==> src/rtl/note_sequencer.sv <==
// Song-playback sequencer: walks a note ROM and times each note and the silent gap after it in ms.
// Optional build macro NOTE_SEQ_LOOP_EN: the end marker restarts the table instead of ending playback.
module note_sequencer #(
    parameter int ADDR_W      = 5,
    parameter int GAP_MS      = 20,
    parameter int DUR_UNIT_MS = 16
) (
    input  logic              clk,
    input  logic              rst,
    input  logic [15:0]       ticks_per_milli,
    input  logic              start,
    input  logic              stop,
    output logic [ADDR_W-1:0] rom_addr,
    input  logic [11:0]       rom_data,
    output logic [5:0]        note_code,
    output logic              note_valid,
    output logic              ms_tick,
    output logic              busy,
    output logic              done
);

    localparam int CNT_W = 16;
    localparam logic [5:0] END_MARK = 6'd63;

    typedef enum logic [1:0] {S_IDLE, S_FETCH, S_PLAY, S_GAP} state_t;

    state_t             state_reg, state_next;
    logic [ADDR_W-1:0]  addr_reg, addr_next;
    logic [5:0]         pitch_reg, pitch_next;
    logic [CNT_W-1:0]   ms_cnt_reg, ms_cnt_next;
    logic [15:0]        presc_reg, presc_next;
    logic [5:0]         note_code_reg, note_code_next;
    logic               note_valid_reg, note_valid_next;
    logic               ms_tick_reg, ms_tick_next;
    logic               busy_reg, busy_next;
    logic               done_reg, done_next;

    logic [15:0]        t_last;
    logic               timing;
    logic               tick_now;
    logic [5:0]         rom_pitch;
    logic [5:0]         rom_dur;
    logic [CNT_W-1:0]   dur_ms;
    logic [ADDR_W-1:0]  addr_inc;
    logic               timing_next;

    assign t_last    = (ticks_per_milli == 16'd0) ? 16'd0 : ticks_per_milli - 16'd1;
    assign timing    = (state_reg == S_PLAY) || (state_reg == S_GAP);
    // >= rather than == so a shrinking ticks_per_milli cannot strand the prescaler above the new limit
    assign tick_now  = timing && (presc_reg >= t_last);
    assign rom_pitch = rom_data[11:6];
    assign rom_dur   = rom_data[5:0];
    assign dur_ms    = CNT_W'(32'(rom_dur) * 32'(DUR_UNIT_MS));
    assign addr_inc  = addr_reg + ADDR_W'(1);

    always_comb begin
        state_next  = state_reg;
        addr_next   = addr_reg;
        pitch_next  = pitch_reg;
        ms_cnt_next = ms_cnt_reg;
        presc_next  = tick_now ? 16'd0 : (timing ? presc_reg + 16'd1 : 16'd0);
        done_next   = 1'b0;

        case (state_reg)
            S_IDLE: begin
                addr_next = '0;
                if (start) state_next = S_FETCH;
            end
            S_FETCH: begin
                pitch_next = rom_pitch;
                if (rom_pitch == END_MARK) begin
                    addr_next = '0;
`ifdef NOTE_SEQ_LOOP_EN
                    state_next = S_FETCH;
`else
                    state_next = S_IDLE;
                    done_next  = 1'b1;
`endif
                end else if (rom_dur == 6'd0) begin
                    addr_next = addr_inc;
                end else begin
                    ms_cnt_next = dur_ms;
                    presc_next  = 16'd0;
                    state_next  = S_PLAY;
                end
            end
            S_PLAY: begin
                if (tick_now) begin
                    if (ms_cnt_reg <= CNT_W'(1)) begin
                        if (GAP_MS > 0) begin
                            ms_cnt_next = CNT_W'(GAP_MS);
                            presc_next  = 16'd0;
                            state_next  = S_GAP;
                        end else begin
                            addr_next  = addr_inc;
                            state_next = S_FETCH;
                        end
                    end else begin
                        ms_cnt_next = ms_cnt_reg - CNT_W'(1);
                    end
                end
            end
            S_GAP: begin
                if (tick_now) begin
                    if (ms_cnt_reg <= CNT_W'(1)) begin
                        addr_next  = addr_inc;
                        state_next = S_FETCH;
                    end else begin
                        ms_cnt_next = ms_cnt_reg - CNT_W'(1);
                    end
                end
            end
            default: state_next = S_IDLE;
        endcase

        if (stop) begin
            state_next  = S_IDLE;
            addr_next   = '0;
            ms_cnt_next = '0;
            presc_next  = 16'd0;
            done_next   = 1'b0;
        end
    end

    // Outputs are derived from the next state so every port comes straight off a flop
    always_comb begin
        timing_next     = (state_next == S_PLAY) || (state_next == S_GAP);
        note_code_next  = (state_next == S_PLAY) ? pitch_next : 6'd0;
        note_valid_next = (state_next == S_PLAY) && (pitch_next != 6'd0);
        busy_next       = (state_next != S_IDLE);
        ms_tick_next    = timing_next && (presc_next >= t_last);
    end

    always_ff @(posedge clk) begin
        if (rst) begin
            state_reg      <= S_IDLE;
            addr_reg       <= '0;
            pitch_reg      <= '0;
            ms_cnt_reg     <= '0;
            presc_reg      <= '0;
            note_code_reg  <= '0;
            note_valid_reg <= 1'b0;
            ms_tick_reg    <= 1'b0;
            busy_reg       <= 1'b0;
            done_reg       <= 1'b0;
        end else begin
            state_reg      <= state_next;
            addr_reg       <= addr_next;
            pitch_reg      <= pitch_next;
            ms_cnt_reg     <= ms_cnt_next;
            presc_reg      <= presc_next;
            note_code_reg  <= note_code_next;
            note_valid_reg <= note_valid_next;
            ms_tick_reg    <= ms_tick_next;
            busy_reg       <= busy_next;
            done_reg       <= done_next;
        end
    end

    assign rom_addr   = addr_reg;
    assign note_code  = note_code_reg;
    assign note_valid = note_valid_reg;
    assign ms_tick    = ms_tick_reg;
    assign busy       = busy_reg;
    assign done       = done_reg;

endmodule

==> config.mk <==
export PLATFORM = ihp-sg13g2
export DESIGN_NAME = note_sequencer
export DESIGN_NICKNAME = d
export VERILOG_FILES = /design/src/rtl/note_sequencer.sv
export SDC_FILE = /design/constraint.sdc
export NUM_CORES = 1
export LEC_CHECK = 0
export BUFFER_PORTS_ARGS = -buffer_cell sg13g2_buf_2
export CORE_AREA = 17 17 122 177
export DETAILED_ROUTE_END_ITERATION = 6
export DIE_AREA = 0 0 139 194
export PLACE_DENSITY = 0.68
export SLEW_MARGIN = 20
export SYNTH_ARGS = -nofsm -noshare
export SYNTH_HDL_FRONTEND = slang
export SYNTH_SLANG_ARGS = --single-unit
==> constraint.sdc <==
create_clock -name clk -period 4.91 [get_ports clk]
set_clock_uncertainty 0.1 [all_clocks]
set_input_delay 0.2455 -clock clk [delete_from_list [all_inputs] [get_ports clk]]
set_output_delay 0.2455 -clock clk [all_outputs]
set_load 0.03 [all_outputs]
=== Word-level counts from Yosys, hierarchy flattened ===
Index checks and enable logic that the tools add are counted.

* Logic and storage cells: 81
* Input port bits: 32
* Flip-flop bits (word level): 55

* Add/sub/neg operators: 4
* Reductions and logical operators: 17
* Bitwise logic cells: 2
* Magnitude comparators: 3
* Equal/unequal tests: 13
* Multiplexer cells: 32

{| class="wikitable"
|+ Operator list
! cell !! number
|-
| two-way mux 16 bit || 14
|-
| one-hot mux 16 bit (3 select lines) || 1
|-
| greater-or-equal comparator 16 bit || 2
|-
| one-hot mux 16 bit (2 select lines) || 1
|-
| subtractor 16 x 1 -> 16 bit, second input constant || 2
|-
| two-way mux 5 bit || 4
|-
| adder 16 x 1 -> 16 bit, second input constant || 1
|-
| less-or-equal comparator 16 x 1 -> 1 bit, second input constant || 1
|-
| logical NOT 16 bit || 1
|-
| two-way mux 2 bit || 8
|-
| one-hot mux 5 bit (3 select lines) || 1
|-
| != test 2 bit, second input constant || 5
|-
| equality test 2 bit, second input constant || 4
|-
| one-hot mux 2 bit (4 select lines) || 1
|-
| equality test 6 bit, second input constant || 1
|-
| logical NOT 6 bit || 1
|-
| two-way mux 6 bit || 1
|-
| AND reduction 6 bit || 1
|-
| nonzero test 3 bit || 2
|-
| nonzero test 6 bit || 1
|-
| adder 5 x 1 -> 5 bit, second input constant || 1
|-
| AND reduction 4 bit || 1
|-
| OR reduction 2 bit || 2
|-
| logical AND 1 bit || 3
|-
| other kinds (9) || 11
|}

=== Depth between registers and ports, before layout ===
Gate-level depths: netlist (run 1).

* Word-level depth: 11
* Depth in mapped cells: 16
* Gate-level depth less buffers: 11

=== Worst setup path before layout (run 1) ===
Ideal clock, no wire load.

* Path kind: input to register
* Start point: input ticks_per_milli[5]
* End point: register addr_reg[3] (netlist: rom_addr[3])
* Data required time: 4.687 ns
* Setup time: 0.123 ns
* Arrival time: 1.980 ns
* Cell stages on the path: 15
* Slack: 2.707 ns
* Path through: buf_4 or4_1 buf_8 nor4_2 mux2_1 xnor2_1 nand4_1 a21oi_1 o21ai_1 buf_4 a22oi_1 buf_4 nand4_1 xor2_1 nor2_1

* Cells in the longest elaborated chain, start to end: 6
* Elaborated cells on any way between the ends: 7
* Classes of those cells: 1 x add/sub; 1 x order compare; 1 x eq/ne; 1 x mux; 3 x reduce/logical

{| class="wikitable"
|+ Ends and longest elaborated chain
! what !! RTL line !! RTL
|-
| from (decl) || 10 || <nowiki>input logic [15:0] ticks_per_milli,</nowiki>
|-
| subtractor 16 x 1 -> 16 bit or logical NOT 16 bit (tied branches) || 47 || <nowiki>assign t_last = (ticks_per_milli == 16'd0) ? 16'd0 : ticks_per_milli - 16'd1;</nowiki>
|-
| two-way mux 16 bit (*) || 47 ||
|-
| greater-or-equal comparator 16 bit (*) || 50 || <nowiki>assign tick_now = timing && (presc_reg >= t_last);</nowiki>
|-
| logical AND 1 bit (*) || 50 ||
|-
| != test 2 bit (no source line) (*) || - ||
|-
| AND reduction 4 bit (no source line) (*) || - ||
|-
| to (signal assigned) || 148 || <nowiki>addr_reg <= addr_next;</nowiki>
|-
| to (decl) || 28 || <nowiki>logic [ADDR_W-1:0] addr_reg, addr_next;</nowiki>
|}

Mark *: on every way between the ends. The rest lies on a longest branch, timed or not.
A chain may end at the register's enable or synchronous reset.

=== Worst setup path after layout (run 1) ===
* Start point: input ticks_per_milli[1]
* End point: register ms_tick_reg (netlist: ms_tick)

* Cells in the longest elaborated chain, start to end: 11
* Elaborated cells on any way between the ends: 21
* Classes of those cells: 1 x add/sub; 2 x order compare; 2 x eq/ne; 12 x mux; 4 x reduce/logical

{| class="wikitable"
|+ Ends and longest elaborated chain
! what !! RTL line !! RTL
|-
| subtractor 16 x 1 -> 16 bit or logical NOT 16 bit (tied branches) || 47 ||
|-
| two-way mux 16 bit (*) || 47 ||
|-
| greater-or-equal comparator 16 bit || 50 ||
|-
| logical AND 1 bit || 50 ||
|-
| two-way mux 16 bit || 61 || <nowiki>presc_next = tick_now ? 16'd0 : (timing ? presc_reg + 16'd1 : 16'd0);</nowiki>
|-
| two-way mux 16 bit, on equally long branches || 89, 79 ||
|-
| two-way mux 16 bit, on equally long branches || 88, 71 ||
|-
| one-hot mux 16 bit (2 select lines) || 64 || <nowiki>case (state_reg)</nowiki>
|-
| two-way mux 16 bit || 116 || <nowiki>if (stop) begin</nowiki>
|-
| greater-or-equal comparator 16 bit || 131 || <nowiki>ms_tick_next = timing_next && (presc_next >= t_last);</nowiki>
|-
| logical AND 1 bit (*) || 131 ||
|-
| to (signal assigned) || 154 || <nowiki>ms_tick_reg <= ms_tick_next;</nowiki>
|-
| to (decl) || 34 || <nowiki>logic ms_tick_reg, ms_tick_next;</nowiki>
|}

Marked as above.

==> results of run 1 <==
-- per-layer routing --
metal	vias up	global-route usage	wire length, um
Metal5	-	0	0
Metal4	0	0.00544	1210
Metal3	187	0.100	5680
Metal2	1889	0.251	9250
Metal1	2169	-	-
-- stage by stage --
stage | instances | hold WS [ns] | cell area, um^2
finish | 663 | 0.187 | 8620
CTS | 663 | 0.193 | 8620
detailed placement | 653 | 0.185 | 8400
global placement | 653 | 0.168 | 8400
floorplan | 631 | 0.149 | 8430
global route | 663 | 0.200 | 8620
-- placed cells by master (no fill, tap or decap), types with 16 or more instances in the layout --
cell type  netlist  layout
nor2_1          69      69
dfrbpq_1        55      55
tiehi            1      55
o21ai_1         49      49
buf_2            8      46
nand2_1         38      38
a21oi_1         32      32
inv_1           30      31
a22oi_1         29      29
xnor2_1         25      25
and2_1          25      25
buf_1           17      24
nand3_1         19      19
nor3_1          19      19
nor2b_1         16      16
-- cells by family after synthesis --
group / synth area share
xor gates and xnor gates: 0.0596
buffers and inverters: 0.0978
and+or+nand+nor: 0.310
muxes: 0.0323
DFF: 0.335
AOI/OAI and AO/OA: 0.164
other: 0.000903
-- area by class of cell --
class / count / area [um^2]
multi-input combinational: 442 / 4550
tie: 55 / 399
sequential: 55 / 2690
clock buffer: 9 / 212
fill: 996 / 7600
clock inverter: 1 / 5.44
timing repair buffer: 70 / 591
inverter: 31 / 171
-- critical path, delay by kind of cell --
family | cells | cell delay [ns]
xor+xnor | 1 | 0.13
mux | 1 | 0.25
buf+inv | 5 | 0.84
compound gates | 2 | 0.42
simple gates | 7 | 0.99
-- power by group --
group	internal [mW]	switching, mW
Clock	0.136	0.105
Sequential	0.612	0.00233
Combinational	0.0363	0.0594
-- final timing paths --
| check | endpoint | from | cells past startpoint |
|---|---|---|---|
| hold reg to reg | ms_cnt_reg[15] | ms_cnt_reg[15] | 2 |
| setup / recovery | ms_tick | ticks_per_milli[1] | 16 |
| hold / removal | ms_cnt_reg[15] | ms_cnt_reg[15] | 2 |
| setup reg to reg | ms_tick | presc_reg[4] | 13 |
==> results.cfg, run 1 <==
[synthesis]
synth_top_area_frac = 0.335
synth_ff_type = dfrbpq_1
ys_types = 38
synth_top_cells_by_count = nor2_1, dfrbpq_1, o21ai_1
synthTopCellsByArea = dfrbpq_1, nor2_1, o21ai_1
avgSynthCellArea_um2 = 13.9
ys_ff_latch = 55
yosys.cell_count.top_type = nor2_1
yosysTopAreaCell = dfrbpq_1
netlist_area_mm2 = 0.00803
synth_cells = 577
ys_seq_area_frac = 0.335
ys_warn_count = 1

[clock_network]
htree_levels = 3
clockBufferDepth = 2
cts_setup_buffers = 0
cts-resized-gates = 0
cts-root-buf = buf_8
clock_latency_ns = 0.18
clock_sinks = 55
path_clk_slew_ns = 0.03
postCtsHoldBufs = 0
cts_made_buffers = 9
cts_tree = built

[setup_path]
slowest_stage = o21ai_1
cp_common_cell = buf_1
startpoint_type = input pin
critical_path_required_ns = 4.85
crit_fanout = 8
path_class = input pin to flip-flop
r2r_slack_ns = 2.53
arrival_ns = 2.88
end_kind = flip-flop
path_cells = buf_2 > or4_1 > buf_1 > buf_1 > nor3_2 > mux2_1 > xnor2_1 > nand4_1 > nand3b_1 > o21ai_1 > buf_1 > buf_1 > and2_1 > a21o_1 > nand4_1 > nor4_1
slowest_delay_ns = 0.29

[power_and_ir_drop]
ir_drop_v = 0.00125
total_power_uw = 951
p_per_area_mw_per_mm2 = 110
p_leak_nw = 495

[finish]
area_delta_synth_final_pct = 7.29
final_util = 0.532
nets = 696
drive_gt1_frac = 0.112
antenna_cells = 0

[placed_design]
place_ws_ns = 1.85
gp_congestion = 0.482
io_buffers = 46
hpwl_mm = 13.2

[floorplanning]
tap_cells = 0
initial_utilization = 0.495
die_w_um = 139
fp-row-count = 41
die_area_mm2 = 0.0270
core_mm2 = 0.0162
die_h_um = 194
pin_count = 47

[sta]
timing.fmax_mhz = 340
setup-tns-final_ns = 0
setup_viol = 0
slew_headroom = 0.840
drv_fanout = 0
timing.final.crit_share = 0.598
rsz0062_at_grt = false
period_needed_ns = 2.94
worst_pin_slew_ns = 0.401
drv_slew = 0
hold_viol = 0
fin_ws_ns = 1.97

[detailed_routing]
first_pass_iters = 4
drtIter0Drc = 371
routed_wl_mm = 16.1
ant_nets = 0
drc = 0
via_per_inst = 6.40
vias = 4245
wl_per_cell_um = 24.4

[flow_run]
cap_violations = 0

[global_routing]
grt_usage = 0.0838
gr-total-overflow = 0
grt_pass1_wl_mm = 25.8
grt_max_degree = 9
antenna_found_initial = 0
grt_pass1_vias = 3949

[min_path]
hold_class = flip-flop to flip-flop

[outcome]
status = finished, final reports clean
(Power assumes the default switching activity.)
==> run 2, diff against run 1 <==
--- a/config.mk
+++ b/config.mk
@@ -5,11 +5,12 @@
 export SDC_FILE = /design/constraint.sdc
 export NUM_CORES = 1
 export LEC_CHECK = 0
+export ABC_AREA = 1
 export BUFFER_PORTS_ARGS = -buffer_cell sg13g2_buf_2
-export CORE_AREA = 17 17 122 177
+export CORE_AREA = 17 17 112 162
 export DETAILED_ROUTE_END_ITERATION = 6
-export DIE_AREA = 0 0 139 194
-export PLACE_DENSITY = 0.68
+export DIE_AREA = 0 0 129 179
+export PLACE_DENSITY = 0.73
 export SLEW_MARGIN = 20
 export SYNTH_ARGS = -nofsm -noshare
 export SYNTH_HDL_FRONTEND = slang
==> constraint.sdc (replaced) <==
create_clock -name clk -period 2.7 [get_ports clk]
set_clock_uncertainty 0.1 [all_clocks]
set_input_delay 0.135 -clock clk [delete_from_list [all_inputs] [get_ports clk]]
set_output_delay 0.135 -clock clk [all_outputs]
set_load 0.03 [all_outputs]
==> results.cfg, run 2 <==
[outcome]
status = finished, final reports clean

[flow_run]
cap_violations = 0

[finish]
area_delta_synth_final_pct = 17.7
mostFrequentLayoutCells = nor2_1, inv_1, nand2_1
nets = 672
antenna_cells = 0
fillerInstances = 759
final_area_mm2 = 0.00780
final_common_cell = nor2_1
drive_gt1_frac = 0.164
layoutNonFillerInstCount = 639

[synthesis]
ys_seq_area_frac = 0.407
ys_warn_count = 1
synth_cells = 515
netlist_area_mm2 = 0.00663
avgSynthCellArea_um2 = 12.9
ys_types = 31
synth_ff_type = dfrbpq_1
synth_top_cells_by_count = nor2_1, inv_1, nand2_1
synthTopCellsByArea = dfrbpq_1, nor2_1, nand2_1
yosys.cell_count.top_type = nor2_1
ys_ff_latch = 55
yosysTopAreaCell = dfrbpq_1
synth_top_area_frac = 0.407

[clock_network]
htree_levels = 3
postCtsHoldBufs = 0
clockBufferDepth = 2
clock_latency_ns = 0.18
cts-root-buf = buf_8
cts_tree = built
clock_sinks = 55
cts_made_buffers = 9
path_clk_slew_ns = 0.03

[placed_design]
place_inst = 624
dpl_cell_area_mm2 = 0.00747
hpwl_mm = 10.2
io_buffers = 46
gp_congestion = 0.492

[sta]
worst_pin_slew_ns = 0.318
timing.final.crit_share = 0.932
drv_fanout = 0
timing.fmax_mhz = 397
slew_headroom = 0.873
drv_slew = 0
period_needed_ns = 2.52
rsz0062_at_grt = true
setup-tns-final_ns = 0
setup_viol = 0
hold_slack_ns = 0.0204
hold_viol = 0

[setup_path]
end_kind = flip-flop
arrival_ns = 2.48
r2r_start = presc_reg[1]
startpoint = ticks_per_milli[1]
startpoint_type = input pin
path_class = input pin to flip-flop
critical_path_required_ns = 2.66
crit_fanout = 8

[global_routing]
grt_usage = 0.0749
gr-total-overflow = 0
grt_pass1_vias = 3231
grt_pass1_wl_mm = 19.4
grt_max_degree = 9
antenna_found_initial = 0

[floorplanning]
core_mm2 = 0.0132
initial_utilization = 0.501
die_h_um = 179
fp-row-count = 37
die_w_um = 129
pin_count = 47
tap_cells = 0
die_area_mm2 = 0.0231

[min_path]
hold_class = input pin to flip-flop
worst_hold_startpoint = rst

[power_and_ir_drop]
p_per_area_mw_per_mm2 = 226
total_power_mw = 1.76
p_leak_nw = 367
ir_drop_v = 0.00296

[detailed_routing]
wl_per_cell_um = 19.1
via_per_inst = 5.41
drc = 0
first_pass_iters = 4
routed_wl_mm = 12.2
vias = 3458
drtIter0Drc = 156
ant_nets = 0
## run 2: changes by cell type in the layout (fill, tap and decap cells not counted), moves of 9 or more
cell,change
nand2_1,+32
mux2_1,-11
a22oi_1,-12
and2_1,-23
nor2_1,+9
o21ai_1,-14
nand4_1,-10
nor2b_1,-13
nand2_2,+21
inv_1,+46
## run 2: logic make-up (layout without fill, tap and decap cells)
kind of cell           Yosys count  in the layout  synth area share
other                            1             55           0.00110
XOR/XNOR                        30             30            0.0657
flip-flops                      55             55             0.407
AO/OA/AOI/OAI                   82             82             0.121
buffers and inverters           94            164            0.0874
AND/OR/NAND/NOR                253            253             0.318
## run 2: final cells by class
| type | instances | area, um^2 | share of cell area |
|---|---|---|---|
| Clock buffer | 9 | 212 | 0.0272 |
| Multi-Input combinational cell | 365 | 3390 | 0.435 |
| Clock inverter | 1 | 5.44 | 0.000698 |
| Timing Repair Buffer | 76 | 664 | 0.0851 |
| Tie cell | 55 | 399 | 0.0512 |
| Inverter | 78 | 428 | 0.0549 |
| Sequential cell | 55 | 2700 | 0.346 |
## run 2: worst max-delay path, stage by stage
cell	delay, ns
buf_2	0.07
nor2_2	0.08
nand4_1	0.17
nor3_2	0.15
nand3_1	0.14
nor3_2	0.15
nand3_1	0.12
buf_4	0.12
nand2_2	0.06
inv_2	0.04
o21ai_1	0.11
a221oi_1	0.08
and2_1	0.11
nand2_2	0.04
nand2_2	0.05
nand2_2	0.04
nand3_1	0.18
nor2_2	0.10
buf_4	0.14
nand3_1	0.08
nand2_1	0.08
nand2_2	0.06
nor2_2	0.07
nand2_2	0.06
nor2_2	0.05
## run 2: worst paths after layout
check                 end  slack (ns)  depth (start not counted)
max               ms_tick        0.18                         25
min          presc_reg[1]        0.02                          2
max reg2reg       ms_tick        0.30                         24
min reg2reg  presc_reg[0]        0.21                          1
## run 2: stage by stage
step	worst slack (ns)	utilization
floorplan	0.192	-
global placement	0.0707	0.565
detailed placement	-0.0127	0.565
CTS	0.161	0.581
global route	-0.0179	0.590
finish	0.184	0.590
## run 2: where the power goes
part	internal, mW	total (mW)	switching [mW]
sequential	1.13	1.13	0.00765
combinational	0.0760	0.199	0.123
clock	0.246	0.432	0.185
total	1.45	1.76	0.316
## run 2: what timing repair did
item	4_1_cts	5_1_grt
resized for setup	0	18
endpoints found under the setup margin	0	9
setup buffers	0	5
## run 2: per-layer routing
metal   global-route usage  wire length, um
Metal2               0.224             7580
Metal3              0.0898             4200
Metal4            0.000805              419
Metal5                   0                0
==> run 3, diff against run 2 <==
--- a/config.mk
+++ b/config.mk
@@ -5,12 +5,11 @@
 export SDC_FILE = /design/constraint.sdc
 export NUM_CORES = 1
 export LEC_CHECK = 0
-export ABC_AREA = 1
 export BUFFER_PORTS_ARGS = -buffer_cell sg13g2_buf_2
-export CORE_AREA = 17 17 112 162
+export CORE_AREA = 17 17 122 177
 export DETAILED_ROUTE_END_ITERATION = 6
-export DIE_AREA = 0 0 129 179
-export PLACE_DENSITY = 0.73
+export DIE_AREA = 0 0 139 194
+export PLACE_DENSITY = 0.68
 export SLEW_MARGIN = 20
 export SYNTH_ARGS = -nofsm -noshare
 export SYNTH_HDL_FRONTEND = slang
==> constraint.sdc (replaced) <==
create_clock -name clk -period 2.5 [get_ports clk]
set_clock_uncertainty 0.1 [all_clocks]
set_input_delay 0.125 -clock clk [delete_from_list [all_inputs] [get_ports clk]]
set_output_delay 0.125 -clock clk [all_outputs]
set_load 0.03 [all_outputs]
==> results.cfg, run 3 (synthesis gave the netlist of run 1 again) <==
[floorplanning]
die_w_um = 139
die_area_mm2 = 0.0270
pin_count = 47
tap_cells = 0
core_mm2 = 0.0162
fp-row-count = 41
die_h_um = 194
initial_utilization = 0.495

[detailed_routing]
wl_metal3_mm = 5.72
metal4_length_mm = 1.51
drc = 0
via_per_inst = 6.35
vias = 4337
drtIter0Drc = 393
metal2Wirelength_mm = 8.72
first_pass_iters = 5
wl_per_cell_um = 23.4
ant_nets = 0
routed_wl_mm = 16.0

[power_and_ir_drop]
switching_power_uw = 333
p_int_mw = 1.54
ir_drop_v = 0.00220
p_leak_nw = 495
comb_power_share = 0.102
clockPowerShare = 0.255
p_per_area_mw_per_mm2 = 213
switching_share = 0.178
sequentialPowerShare = 0.643

[sta]
setup-tns-final_ns = 0
hold_viol = 0
setup_viol = 0
drv_fanout = 0
drv_slew = 0
fin_ws_ns = 0.211
rsz0062_at_grt = false
period_needed_ns = 2.29
slew_headroom = 0.853
timing.final.crit_share = 0.916
timing.fmax_mhz = 437
worst_pin_slew_ns = 0.370

[setup_path]
arrival_ns = 2.23
crit_fanout = 8
cp_common_cell = buf_2
slowest_delay_ns = 0.27
end_kind = flip-flop
startpoint_type = input pin
critical_path_required_ns = 2.44
ff2ff_path_depth = 10
path_class = input pin to flip-flop
slowest_stage = nor4_2
path_cells = buf_2 > nor4_2 > buf_2 > buf_1 > nand2_1 > nand3b_1 > nand3_1 > o21ai_1 > a21oi_1 > o21ai_1 > buf_2 > buf_8 > and2_1 > a21o_1 > nand4_1 > nor4_1

[clock_network]
postCtsHoldBufs = 0
cts_tree = built
path_clk_slew_ns = 0.03
cts_made_buffers = 9
cts-root-buf = buf_8
clock_latency_ns = 0.18
htree_levels = 3
clock_sinks = 55
cts-resized-gates = 0
cts_setup_buffers = 0
clockBufferDepth = 2

[global_routing]
grt_pass1_wl_mm = 25.2
grt_pass1_vias = 3967
grt_max_degree = 9
antenna_found_initial = 0
gr-total-overflow = 0
grt_usage = 0.0824

[finish]
area_delta_synth_final_pct = 9.71
mostFrequentLayoutCells = nor2_1, dfrbpq_1, tiehi
nets = 716
drive_gt1_frac = 0.120
final_common_cell = nor2_1
final_area_mm2 = 0.00881
antenna_cells = 0

[placed_design]
gp_congestion = 0.474
dpl_cell_area_mm2 = 0.00860
io_buffers = 46
hpwl_mm = 13.2
place_ws_ns = 0.0653

[min_path]
whs_path_depth = 3
hold_class = input pin to flip-flop

[flow_run]
cap_violations = 0

[outcome]
status = finished, final reports clean
-- run 3: changes by cell type in the layout (fill, tap and decap cells not counted), sizes merged, moves of 9 or more --
cell,previous run,this run
nand2,91,38
inv,79,32
and2,2,25
nor2,87,70
nor4,1,17
buf,85,99
mux2,0,14
o21ai,35,49
a22oi,17,29
nor2b,5,17
nand4,5,15
nor3,30,21
-- run 3: worst paths after layout --
path                    end               start  slack (ns)
min                    done                 rst        0.09
max                 ms_tick  ticks_per_milli[0]        0.21
max reg2reg         ms_tick        presc_reg[6]        0.23
min reg2reg  ms_cnt_reg[15]      ms_cnt_reg[15]        0.18
-- run 3: area by class of cell --
type | instances | area (um^2)
Clock buffer | 9 | 212
Fill cell | 951 | 7400
Clock inverter | 1 | 5.44
Tie cell | 55 | 399
Multi-Input combinational cell | 442 | 4550
Inverter | 31 | 171
Timing Repair Buffer | 90 | 786
Sequential cell | 55 | 2690
-- run 3: layer usage --
metal,GRT usage,up-vias
Metal5,0,-
Metal4,0.0102,2
Metal3,0.0980,212
Metal2,0.243,1920
Metal1,-,2203
-- run 3: worst max-delay path, delay by kind of cell --
family | cells | cell delay [ns]
AOI/OAI and AO/OA | 4 | 0.55
buffers and inverters | 5 | 0.67
and+or+nand+nor | 7 | 0.86
-- run 3: power groups by stage --
stage	clock (mW)	sequential, mW	combinational (mW)
after floorplan	0	1.22	0.151
after global placement	0	1.22	0.184
after detailed placement	0	1.22	0.188
after CTS	0.496	1.21	0.189
after global routing	0.533	1.21	0.213
final	0.479	1.21	0.191
-- run 3: through the flow --
step	util	power (mW)	instances	hold WS (ns)
after floorplan	-	1.37	631	0.144
after global placement	0.530	1.40	673	0.175
after detailed placement	0.530	1.41	673	0.172
after CTS	0.544	1.89	683	0.0781
after global routing	0.544	1.95	683	0.0833
final	0.544	1.88	683	0.0890
